===== src/rtl/fetch_ctrl_if.sv =====
// Fetch-control bundle: redirect requests and memory ready from the pipeline,
// PC-mux/enable/flush controls and status back to it.
interface fetch_ctrl_if #(
   parameter int CNT_W = 16
);
   logic             br_res_ex;
   logic             trap_req;
   logic             mret_ex;
   logic             stall_id;
   logic             imem_ready;
   logic [1:0]       pc_sel;
   logic             pc_we;
   logic             if_id_flush;
   logic             id_ex_flush;
   logic             trap_ack;
   logic [CNT_W-1:0] redirect_cnt;
   logic             busy;

   // Pipeline side: raises requests, consumes controls.
   modport master (
      output br_res_ex, trap_req, mret_ex, stall_id, imem_ready,
      input  pc_sel, pc_we, if_id_flush, id_ex_flush, trap_ack, redirect_cnt, busy
   );

   // Controller side.
   modport slave (
      input  br_res_ex, trap_req, mret_ex, stall_id, imem_ready,
      output pc_sel, pc_we, if_id_flush, id_ex_flush, trap_ack, redirect_cnt, busy
   );
endinterface


===== src/rtl/fetch_ctrl.sv =====
// Fetch controller: PC mux select, PC load and pipeline flushes for a
// 5-stage core, with boot hold, pending redirect and one-cycle drain.
//
// state | meaning
// BOOT  | post-reset hold, fetch disabled for BOOT_CYCLES cycles
// RUN   | normal fetch, redirects committed when imem is ready
// PEND  | redirect waiting for imem_ready, target held in pend_sel
// DRAIN | one cycle after a redirect commit, IF/ID bubbled
module fetch_ctrl #(
   parameter int BOOT_CYCLES = 2,
   parameter int CNT_W       = 16
) (
   input  logic       clk,
   input  logic       rst,
   fetch_ctrl_if.slave bus
);
   typedef enum logic [1:0] {BOOT, RUN, PEND, DRAIN} state_t;

   state_t           state_q, state_d;
   logic [3:0]       boot_cnt_q, boot_cnt_d;
   logic [1:0]       pend_sel_q, pend_sel_d;
   logic [CNT_W-1:0] cnt_q, cnt_d;

   logic [1:0]       req_code;
   logic [1:0]       pend_eff;
   logic [1:0]       pc_sel;
   logic             pc_we, if_flush, id_flush, ack;

   // Request priority encode: trap > mret > branch; 0 means no request.
   always_comb begin
      req_code = 2'd0;
      if (bus.trap_req)       req_code = 2'd2;
      else if (bus.mret_ex)   req_code = 2'd3;
      else if (bus.br_res_ex) req_code = 2'd1;
   end

   // A trap arriving while pending takes over the held redirect target.
   assign pend_eff = bus.trap_req ? 2'd2 : pend_sel_q;

   // State, boot timer, pending target and redirect counter registers.
   always_ff @(posedge clk) begin
      if (rst) begin
         state_q    <= BOOT;
         boot_cnt_q <= 4'(BOOT_CYCLES);
         pend_sel_q <= 2'd0;
         cnt_q      <= '0;
      end else begin
         state_q    <= state_d;
         boot_cnt_q <= boot_cnt_d;
         pend_sel_q <= pend_sel_d;
         cnt_q      <= cnt_d;
      end
   end

   // Next-state and output decode; reset forces the BOOT output values.
   always_comb begin
      state_d    = state_q;
      boot_cnt_d = boot_cnt_q;
      pend_sel_d = pend_sel_q;
      cnt_d      = cnt_q;
      pc_sel     = 2'd0;
      pc_we      = 1'b0;
      if_flush   = 1'b0;
      id_flush   = 1'b0;
      ack        = 1'b0;
      case (state_q)
         BOOT: begin
            if_flush = 1'b1;
            id_flush = 1'b1;
            if (boot_cnt_q <= 4'd1) state_d = RUN;
            else                    boot_cnt_d = boot_cnt_q - 4'd1;
         end
         RUN: begin
            if (req_code != 2'd0) begin
               pc_sel   = req_code;
               if_flush = 1'b1;
               id_flush = 1'b1;
               if (bus.imem_ready) begin
                  pc_we   = 1'b1;
                  cnt_d   = cnt_q + 1'b1;
                  ack     = (req_code == 2'd2);
                  state_d = DRAIN;
               end else begin
                  pend_sel_d = req_code;
                  state_d    = PEND;
               end
            end else begin
               pc_we    = bus.imem_ready & ~bus.stall_id;
               id_flush = bus.stall_id;
            end
         end
         PEND: begin
            pc_sel     = pend_eff;
            if_flush   = 1'b1;
            id_flush   = 1'b1;
            pend_sel_d = pend_eff;
            if (bus.imem_ready) begin
               pc_we   = 1'b1;
               cnt_d   = cnt_q + 1'b1;
               ack     = (pend_eff == 2'd2);
               state_d = DRAIN;
            end
         end
         DRAIN: begin
            pc_we    = bus.imem_ready;
            if_flush = 1'b1;
            state_d  = RUN;
         end
         default: state_d = BOOT;
      endcase
      if (rst) begin
         pc_sel   = 2'd0;
         pc_we    = 1'b0;
         if_flush = 1'b1;
         id_flush = 1'b1;
         ack      = 1'b0;
      end
   end

   assign bus.pc_sel       = pc_sel;
   assign bus.pc_we        = pc_we;
   assign bus.if_id_flush  = if_flush;
   assign bus.id_ex_flush  = id_flush;
   assign bus.trap_ack     = ack;
   assign bus.redirect_cnt = cnt_q;
   assign bus.busy         = rst | (state_q != RUN);
endmodule


===== src/flat_wrapper.sv =====
// flat-port wrapper written by rule: the top's interface ports become plain ports
module fetch_ctrl_flat 
#(
   parameter int BOOT_CYCLES = 2,
   parameter int CNT_W       = 16
)
  (clk, rst, bus_br_res_ex, bus_trap_req, bus_mret_ex, bus_stall_id, bus_imem_ready, bus_pc_sel, bus_pc_we, bus_if_id_flush, bus_id_ex_flush, bus_trap_ack, bus_redirect_cnt, bus_busy);
  fetch_ctrl_if #(.CNT_W(CNT_W)) bus_i ();
  input  logic clk;
  input  logic rst;
  input wire logic [$bits(bus_i.br_res_ex)-1:0] bus_br_res_ex;
  input wire logic [$bits(bus_i.trap_req)-1:0] bus_trap_req;
  input wire logic [$bits(bus_i.mret_ex)-1:0] bus_mret_ex;
  input wire logic [$bits(bus_i.stall_id)-1:0] bus_stall_id;
  input wire logic [$bits(bus_i.imem_ready)-1:0] bus_imem_ready;
  output wire logic [$bits(bus_i.pc_sel)-1:0] bus_pc_sel;
  output wire logic [$bits(bus_i.pc_we)-1:0] bus_pc_we;
  output wire logic [$bits(bus_i.if_id_flush)-1:0] bus_if_id_flush;
  output wire logic [$bits(bus_i.id_ex_flush)-1:0] bus_id_ex_flush;
  output wire logic [$bits(bus_i.trap_ack)-1:0] bus_trap_ack;
  output wire logic [$bits(bus_i.redirect_cnt)-1:0] bus_redirect_cnt;
  output wire logic [$bits(bus_i.busy)-1:0] bus_busy;
  assign bus_i.br_res_ex = bus_br_res_ex;
  assign bus_i.trap_req = bus_trap_req;
  assign bus_i.mret_ex = bus_mret_ex;
  assign bus_i.stall_id = bus_stall_id;
  assign bus_i.imem_ready = bus_imem_ready;
  assign bus_pc_sel = bus_i.pc_sel;
  assign bus_pc_we = bus_i.pc_we;
  assign bus_if_id_flush = bus_i.if_id_flush;
  assign bus_id_ex_flush = bus_i.id_ex_flush;
  assign bus_trap_ack = bus_i.trap_ack;
  assign bus_redirect_cnt = bus_i.redirect_cnt;
  assign bus_busy = bus_i.busy;
  fetch_ctrl #(.BOOT_CYCLES(BOOT_CYCLES), .CNT_W(CNT_W)) u_core (.clk(clk), .rst(rst), .bus(bus_i));
endmodule

===== config.mk =====
export PLATFORM = ihp-sg13g2
export DESIGN_NAME = fetch_ctrl_flat
export DESIGN_NICKNAME = d
export VERILOG_FILES = /design/src/rtl/fetch_ctrl_if.sv /design/src/rtl/fetch_ctrl.sv /design/src/flat_wrapper.sv
export SDC_FILE = /design/constraint.sdc
export NUM_CORES = 1
export LEC_CHECK = 0
export BUFFER_PORTS_ARGS = -buffer_cell sg13g2_buf_2
export CAP_MARGIN = 40
export CORE_MARGIN = 30
export CORE_UTILIZATION = 56
export DETAILED_ROUTE_END_ITERATION = 10
export GPL_ROUTABILITY_DRIVEN = 0
export HOLD_SLACK_MARGIN = 0.06
export PLACE_DENSITY = 0.81
export SYNTH_ARGS = -nofsm -noshare
export SYNTH_HDL_FRONTEND = slang
export SYNTH_SLANG_ARGS = --single-unit

===== constraint.sdc =====
create_clock -name clk -period 1.4 [get_ports clk]
set_input_delay 0.42 -clock clk [delete_from_list [all_inputs] [get_ports clk]]
set_output_delay 0.42 -clock clk [all_outputs]
set_load 0.01 [all_outputs]

==> reports/qor.csv, run 1 <==
metric,value,unit
CTS tree,built,
Pwr per Cell Area,541,nW/um^2
largest net degree at the start of global routing,9,
Max-slew headroom,0.880,
Crit path max-delay family,buffers and inverters,
Synth Flop Type,dfrbpq_1,
clk sinks,24,
"Remaining Overflow, GRT",0,
FILL cells,228,
DIE HEIGHT,130,um
Routed Antenna Nets,0,
vias after detailed routing,1312,
"Max stage delay cell, worst path",buf_2,
combinational fraction of design power,0.272,
global-route wire length before repair,8150,um
net switching fraction of the power,0.248,
Post-DP Area,3150,sq um
synth top area cells,"dfrbpq_1 (43%), mux2_1 (8.7%), nor2_1 (5.9%)",
# IOs,30,
CTS buffer count,5,
Starting DRT DRC Count,108,
DRC,0,
vias in the first global route,1327,
most frequent CP cell,buf_2,
"Clk pin slew, worst setup/hold paths",60,ps
critical path class,in2out,
max-slew violations,0,
Post-Route WL,5220,um
final worst path period need,1390,ps
hold path depth,2,
fin util,0.693,
Pre-antenna DRT Iters,4,
maxcap violations,0,
crit path buf inv count,3,
grt Metal3 use,0.0568,
nets,242,
PortBufs,29,
DR vias/cell,5.63,
share of power burned in registers,0.612,
Mapped Avg Cell Area,16.3,sq um
Worst-Skew Late Latency,200,ps
post-synthesis cell type count,31,
Gate Count Post-Synth,167,
area grow syn2layout,19.7,%
Tapcells,0,
max-fanout violation count,0,
switching power,0.000438,W
GR Util Metal2,0.118,
total leakage power,106,nW
initial core utilization,0.579,
period utilization,0.994,
sequential area share after synthesis,0.432,
startpoint type of the worst setup path,input pin,
area of the multi-input gates,1370,sq um
top cell type's share of synthesized area,0.432,
post-DR wirelength/cell,22.4,um
Clock power frac,0.117,
worst hold path type,reg2reg,
Int Power,0.00133,W
worst-path fanout max,6,
Fmax achieved,0.719,GHz
Sequential Area,1180,sq um
Synthesis Warnings,1,
Die W,130,um
max incr delay on CP,100,ps
Worst-Margin Slew,301,ps
core area,4700,sq um
crit path DAT,970,ps
FF-to-FF path depth,7,
"area leader, netlist",dfrbpq_1,
antenna violations before repair,0,
setup ws final,9.10,ps
Total GRT Usage,0.0419,
status,finished clean,
Final Hold Viols,0,
RSZ-0062 raised after global routing,yes,
share of cells above drive strength 1,0.240,
WP data required,980,ps
worst path cell trace,buf_2 > buf_2 > nor2_1 > nand2b_1 > a21oi_1 > buf_2,
Final Skew,8.74,ps
reg2reg start,u_core.state_q[1],
HP Start,u_core.boot_cnt_q[3],
Syn Std Cell Area,2720,sq um
most frequent cells in the layout,"buf_2 (37), tiehi (24), nor2_1 (22), dfrbpq_1 (22), buf_1 (14)",
CTS Buffer Depth,2,
R2R setup slack,140,ps
Post-Place Setup Slack,-98.4,ps
critical path endpoint category,primary output,
CTS root buf,buf_2,
"flops & latches, synth",24,
# rows,18,
end of the worst register-to-register path,u_core.bus.redirect_cnt[12],
Hold EP,u_core.boot_cnt_q[3],
DP HPWL,4130,um
worst vdd ir,4.62,mV
CTS H-tree lvls,2,
WHS,301,ps
"most common cell after layout, fill and taps aside",buf_2,
Metal4 Use GR,0,
antenna cell count,0,
final instance area,3260,sq um
die footprint,16800,sq um
layer with the highest usage,Metal2,
Final setup viols,0,
[state kept, by name, summed over array words and instances, names as in the netlist]
register / cells
u_core.pend_sel_q: 2
u_core.state_q: 2
u_core.bus.redirect_cnt: 16
u_core.boot_cnt_q: 4
[routing by layer]
metal   up-vias  routed length (um)
Metal5        -                   0
Metal4        0                 286
Metal3       54                1900
Metal2      562                3040
Metal1      696                   -
[stage by stage]
stage / instances / power [W] / setup TNS (ps)
3_5_place_dp: 222 / 0.00154 / -597
3_3_place_gp: 221 / 0.00152 / 0
6_report: 233 / 0.00176 / 0
4_1_cts: 229 / 0.00176 / 0
2_1_floorplan: 190 / 0.00144 / 0
5_1_grt: 233 / 0.00185 / -33.1
[worst min-delay path, delay by kind of cell, from the launching register on]
family / cells / cell delay (ps)
AOI/OAI and AO/OA: 1 / 40
DFF: 1 / 190
and+or+nand+nor: 1 / 40
[timing repair]
action | 4_1_cts | 5_1_grt
setup buffers | 2 | 4
resized for setup | 1 | 4
endpoints found under the setup margin | 2 | 13
hold buffers | 0 | 0
pin swaps | 0 | 1
[Yosys cell counts (all sizes together), types with 2 or more instances]
| cell | n |
|---|---|
| a21oi | 10 |
| buf | 11 |
| dfrbpq | 24 |
| inv | 8 |
| mux2 | 13 |
| nand2 | 8 |
| nand2b | 6 |
| nand3 | 2 |
| nand3b | 3 |
| nand4 | 4 |
| nor2 | 22 |
| nor2b | 15 |
| nor3 | 9 |
| nor4 | 8 |
| o21ai | 8 |
| or2 | 4 |
| or3 | 4 |
| xnor2 | 2 |
[kinds of logic (layout without fill, tap and decap cells)]
logic type / after synthesis / after routing / share of synthesized area
compound gates: 21 / 21 / 0.0760
xor+xnor: 2 / 2 / 0.0107
buf+inv: 19 / 62 / 0.0647
flops: 24 / 24 / 0.432
mux: 13 / 13 / 0.0867
other cells: 1 / 24 / 0.00267
simple gates: 87 / 87 / 0.327
[layout make-up]
type                       instances  share of cell area
sequential                        24               0.362
multi-input combinational        123               0.421
clock buffer                       5              0.0139
tie                               24              0.0535
timing repair buffer              49               0.136
inverter                           8              0.0134
[power by group through the flow]
stage / Clock [W] / Combinational [W] / Sequential [W]
2_1_floorplan: 0 / 0.000356 / 0.00109
3_3_place_gp: 0 / 0.000426 / 0.00109
3_5_place_dp: 0 / 0.000449 / 0.00110
4_1_cts: 0.000218 / 0.000461 / 0.00108
5_1_grt: 0.000237 / 0.000535 / 0.00108
6_report: 0.000206 / 0.000479 / 0.00108
[how the worst max path moves through the flow]
stage                     depth (start not counted)         startpoint                    endpoint
final                                             6       bus_trap_req               bus_pc_sel[1]
after global routing                              6       bus_trap_req               bus_pc_sel[1]
after global placement                            5       bus_trap_req             bus_id_ex_flush
after detailed placement                          7       bus_trap_req  u_core.bus.redirect_cnt[9]
after CTS                                         4  u_core.state_q[1]               bus_pc_sel[0]
after floorplan                                   4       bus_trap_req             bus_id_ex_flush
No activity file was read; power rests on OpenSTA's default activity.
==> run 2, diff against run 1 <==
--- a/config.mk
+++ b/config.mk
@@ -5,7 +5,7 @@
 export SDC_FILE = /design/constraint.sdc
 export NUM_CORES = 1
 export LEC_CHECK = 0
-export BUFFER_PORTS_ARGS = -buffer_cell sg13g2_buf_2
+export BUFFER_PORTS_ARGS = -buffer_cell sg13g2_buf_1
 export CAP_MARGIN = 40
 export CORE_MARGIN = 30
 export CORE_UTILIZATION = 56
==> run 2 against run 1 <==
Against the previous run:
- power about the same
- critical endpoint is now bus_id_ex_flush
- first-iteration DRC count shrank 44%
- critical path type unchanged
- largest cell class unchanged
- largest power group unchanged
- the flow now finishes with violations (negative setup slack)
- routed wire length increased by 7.1%
- utilization rose by 0.50 points
==> reports/qor.csv, run 2 (synthesized netlist as in run 1, its figures left out) <==
metric,value,unit,change
"Clk pin slew, worst setup/hold paths",70,ps,about the same
most frequent cells in the layout,"buf_1 (41), tiehi (24), nor2_1 (22), dfrbpq_1 (22)",,
Worst-Skew Late Latency,200,ps,about the same
"most common cell after layout, fill and taps aside",buf_1,,
Max-slew headroom,0.884,,+0.00433
max incr delay on CP,160,ps,+60 ps
critical path class,in2out,,
max-fanout violation count,0,,unchanged
RSZ-0062 raised after global routing,yes,,
CTS tree,built,,
Non-Filler Instances,235,,+0.86%
DIE HEIGHT,130,um,unchanged
Pwr per Cell Area,538,nW/um^2,-0.69%
Final setup viols,2,,+2
FILL cells,233,,+2.2%
setup ws final,-90.8,ps,-99.9 ps
Hold EP,u_core.boot_cnt_q[3],,
maxcap violations,0,,unchanged
antenna cell count,0,,unchanged
antenna violations before repair,0,,unchanged
Total GRT Usage,0.0413,,-0.000522
Tapcells,0,,unchanged
fin util,0.698,,+0.00502
hold path depth,2,,unchanged
CTS buffer count,5,,unchanged
critical path endpoint category,primary output,,
max FFs per register,16,,unchanged
largest net degree at the start of global routing,9,,unchanged
startpoint type of the worst setup path,input pin,,
vias after detailed routing,1332,,+1.5%
Routed Antenna Nets,0,,unchanged
PortBufs,29,,unchanged
post-DR wirelength/cell,23.8,um,+6.2%
total leakage power,104,nW,-1.6%
# IOs,30,,unchanged
Final Hold Viols,0,,unchanged
Post-Route WL,5590,um,+7.1%
power consumption,0.00176,W,about the same
DR vias/cell,5.67,,+0.66%
worst hold path type,reg2reg,,
Worst-Margin Slew,290,ps,-10.8 ps
R2R setup slack,180,ps,+40 ps
Die W,130,um,unchanged
setup TNS,-138,ps,-138 ps
Final Skew,6.31,ps,-2.43 ps
crit path DAT,1070,ps,+100 ps
end of the worst register-to-register path,u_core.bus.redirect_cnt[12],,
DRC,0,,unchanged
final worst path period need,1490,ps,+99.9 ps
initial core utilization,0.579,,unchanged
CTS root buf,buf_2,,
CTS H-tree lvls,2,,unchanged
DP HPWL,4100,um,-0.56%
worst-path fanout max,3,,-3
area grow syn2layout,20.5,%,
die footprint,16800,sq um,unchanged
clk sinks,24,,unchanged
"Remaining Overflow, GRT",0,,unchanged
worst path cell trace,buf_16 > or3_1 > o21ai_1 > nand3b_1 > buf_2,,
"Max stage delay cell, worst path",or3_1,,
FF-to-FF path depth,6,,-1
Placed Cells,224,,+0.90%
nets,244,,+0.83%
max-slew violations,0,,unchanged
status,"finished, violations left",,
global-route wire length before repair,8090,um,-0.80%
failing checks,negative setup slack,,
Fmax achieved,0.671,GHz,-6.7%
vias in the first global route,1292,,-2.6%
Starting DRT DRC Count,61,,-44%
reg2reg start,u_core.state_q[0],,
# rows,18,,unchanged
Pre-antenna DRT Iters,4,,unchanged
share of cells above drive strength 1,0.132,,-0.108
WP data required,980,ps,about the same
core area,4700,sq um,unchanged
HP Start,u_core.boot_cnt_q[3],,
WHS,297,ps,-3.71 ps
period utilization,1.06,,+0.0714
worst vdd ir,7.45,mV,+61%
CTS Buffer Depth,2,,unchanged
[run 2: cell types whose count changed in the layout (fill, tap and decap cells not counted)]
cell / change
buf_1: +27
buf_2: -26
buf_4: -2
buf_8: +2
buf_16: +1
[run 2: worst max-delay path, delay by kind of cell]
kind / cells / cell delay [ps]
compound gates: 1 / 150
buf+inv: 2 / 180
simple gates: 2 / 320
[run 2: metal layers]
metal   global-route usage  wire length, um  up-vias
Metal2               0.113             3380      599
Metal4                   0              150        0
Metal5                   0                0        -
Metal1                   -                -      702
Metal3              0.0589             2070       31
[run 2: where the power goes]
part / switching, W / internal, W / total [W]
registers: 0.0000522 / 0.00103 / 0.00108
logic: 0.000269 / 0.000203 / 0.000472
clock network: 0.000136 / 0.0000716 / 0.000208
total: 0.000458 / 0.00131 / 0.00176
[run 2: timing repair]
| item | CTS | global route |
|---|---|---|
| hold buffers | 0 | 0 |
| setup endpoints to repair | 4 | 6 |
| resized for setup | 3 | 11 |
| setup buffers | 2 | 4 |
| pin swaps | 1 | 3 |
[run 2: layout make-up]
type                       count  area (sq um)  area share
inverter                       8          43.5      0.0133
multi-input combinational    123          1370       0.418
tie                           24           174      0.0531
clock buffer                   5          45.4      0.0138
timing repair buffer          51           468       0.143
sequential                    24          1180       0.360
[run 2: worst max path at each step]
stage | to | start
finish | bus_id_ex_flush | bus_br_res_ex
global route | bus_trap_ack | u_core.state_q[1]
CTS | bus_id_ex_flush | bus_mret_ex
detailed placement | bus_id_ex_flush | bus_trap_req
global placement | bus_id_ex_flush | bus_trap_req
floorplan | bus_id_ex_flush | bus_trap_req
[run 2: stage by stage]
| stage | cell area [sq um] | setup slack [ps] |
|---|---|---|
| floorplan | 2890 | 107 |
| CTS | 3170 | -6.44 |
| finish | 3280 | -90.8 |
| global placement | 3090 | 15.1 |
| detailed placement | 3090 | -41.7 |
| global route | 3280 | -112 |
==> run 3, diff against run 2 <==
==> constraint.sdc (replaced) <==
create_clock -name clk -period 1.4 [get_ports clk]
set_input_delay 0.42 -clock clk [delete_from_list [all_inputs] [get_ports clk]]
set_output_delay 0.42 -clock clk [all_outputs]
set_load 0.005 [all_outputs]
==> run 3 against run 2 <==
Against the previous run:
- the run now ends clean
- critical endpoint unchanged
- largest power group unchanged
- setup slack improved by 120 ps
- combinational power fell by 9.5%
- die area unchanged
- largest cell class unchanged
- cell count down 0.85%
- routed wire length fell by 5.5%
- critical path type unchanged
- via count shrank 4.1%
- global-route usage fell by 0.058 points
==> reports/qor.csv, run 3 (synthesized netlist as in run 1, its figures left out) <==
metric,value,unit,change
DP HPWL,4220,um,+2.7%
DR vias/cell,5.48,,-3.2%
critical path endpoint category,primary output,,
period utilization,0.983,,-0.0824
Post-Place Setup Slack,7.99,ps,+49.6 ps
# IOs,30,,unchanged
Final Hold Viols,0,,unchanged
clk sinks,24,,unchanged
Tapcells,0,,unchanged
CTS Buffer Depth,2,,unchanged
Int Power,0.00129,W,-1.3%
DIE HEIGHT,130,um,unchanged
Total GRT Usage,0.0408,,-0.000580
CTS tree,built,,
CTS root buf,buf_2,,
maxcap violations,0,,unchanged
# rows,18,,unchanged
most frequent cells in the layout,"buf_1 (41), tiehi (24), nor2_1 (22), dfrbpq_1 (22)",,
DRC,0,,unchanged
net switching fraction of the power,0.251,,-0.00838
antenna cell count,0,,unchanged
startpoint type of the worst setup path,input pin,,
worst-path fanout max,4,,+1
post-DR wirelength/cell,22.7,um,-4.7%
Post-Route WL,5290,um,-5.5%
Clock power frac,0.123,,+0.005
max-fanout violation count,0,,unchanged
Routed Antenna Nets,0,,unchanged
initial core utilization,0.579,,unchanged
CTS Hold Buffers Added,0,,unchanged
Metal4 Use GR,0,,unchanged
Final Skew,8.04,ps,+1.73 ps
fin util,0.682,,-0.0154
Worst-Margin Slew,307,ps,+17.1 ps
vias after detailed routing,1278,,-4.1%
Starting DRT DRC Count,79,,+30%
Final setup viols,0,,-2
status,finished clean,,
die footprint,16800,sq um,unchanged
Post-DP Area,3110,sq um,+0.71%
"Clk pin slew, worst setup/hold paths",60,ps,about the same
CTS buffer count,5,,unchanged
worst hold path type,reg2reg,,
WP data required,980,ps,about the same
Fmax achieved,0.727,GHz,+8.4%
vias in the first global route,1240,,-4.0%
final instance area,3210,sq um,-2.2%
largest net degree at the start of global routing,9,,unchanged
PortBufs,29,,unchanged
"most common cell after layout, fill and taps aside",buf_1,,
core area,4700,sq um,unchanged
final worst path period need,1380,ps,-115 ps
share of power burned in registers,0.628,,+0.014
critical path class,in2out,,
setup ws final,24.5,ps,+115 ps
worst vdd ir,4.37,mV,-41%
max FFs per register,16,,unchanged
combinational fraction of design power,0.248,,-0.020
Pwr per Cell Area,537,nW/um^2,-0.21%
Pre-antenna DRT Iters,4,,unchanged
grt Metal3 use,0.0542,,-0.00472
Die W,130,um,unchanged
area grow syn2layout,17.9,%,
GR Util Metal2,0.116,,+0.00344
layer with the highest usage,Metal2,,
crit path DAT,960,ps,-110 ps
max-slew violations,0,,unchanged
nets,242,,-0.82%
Worst-Skew Late Latency,200,ps,about the same
Max-slew headroom,0.877,,-0.00683
CTS H-tree lvls,2,,unchanged
total leakage power,108,nW,+3.8%
antenna violations before repair,0,,unchanged
share of cells above drive strength 1,0.124,,-0.00745
"Remaining Overflow, GRT",0,,unchanged
switching power,0.000432,W,-5.6%
global-route wire length before repair,8050,um,-0.45%
-- run 3: cell count changes in the layout (fill, tap and decap cells not counted) --
cell	delta
buf_4	+2
buf_8	-2
buf_2	-1
buf_16	-1
-- run 3: worst max-delay path, stage by stage --
cell,delay (ps)
buf_2,70
or3_1,160
o21ai_1,100
nand3b_1,100
buf_2,100
-- run 3: power by group through the flow --
stage	sequential [W]	combinational [W]	clock, W
finish	0.00108	0.000427	0.000212
global route	0.00109	0.000474	0.000241
CTS	0.00108	0.000412	0.000218
detailed placement	0.00110	0.000410	0
global placement	0.00109	0.000393	0
floorplan	0.00108	0.000352	0
-- run 3: layout make-up --
| type | instances | area (sq um) |
|---|---|---|
| multi-input cells | 123 | 1370 |
| tie cells | 24 | 174 |
| inverters | 8 | 43.5 |
| repair buffers | 49 | 396 |
| fillers | 227 | 1500 |
| flip-flops and latches | 24 | 1180 |
| clock buffers | 5 | 45.4 |
-- run 3: worst paths after layout --
| kind | slack (ps) | depth (start not counted) | endpoint | startpoint |
|---|---|---|---|---|
| worst min-delay path | 310 | 2 | u_core.boot_cnt_q[3] | u_core.boot_cnt_q[3] |
| worst max register to register | 180 | 6 | u_core.bus.redirect_cnt[11] | u_core.state_q[0] |
| worst max-delay path | 20 | 5 | bus_id_ex_flush | bus_mret_ex |
| worst min register to register | 310 | 2 | u_core.boot_cnt_q[3] | u_core.boot_cnt_q[3] |
-- run 3: stage by stage --
stage / hold slack [ps] / cells / total power [W] / TNS (ps)
after floorplan: 254 / 190 / 0.00144 / 0
after global placement: 265 / 223 / 0.00149 / 0
final: 313 / 233 / 0.00172 / 0
after global routing: 326 / 233 / 0.00180 / -59.6
after detailed placement: 298 / 223 / 0.00151 / 0
after CTS: 317 / 228 / 0.00171 / 0
-- run 3: repair_timing --
item	in CTS	in global routing
setup endpoints to repair	0	6
resized for setup	0	7
setup buffers	0	5
-- run 3: metal layers --
layer,wire (um),up-vias
Metal1,-,698
Metal2,3240,555
Metal3,1900,25
Metal4,150,0
Metal5,0,-
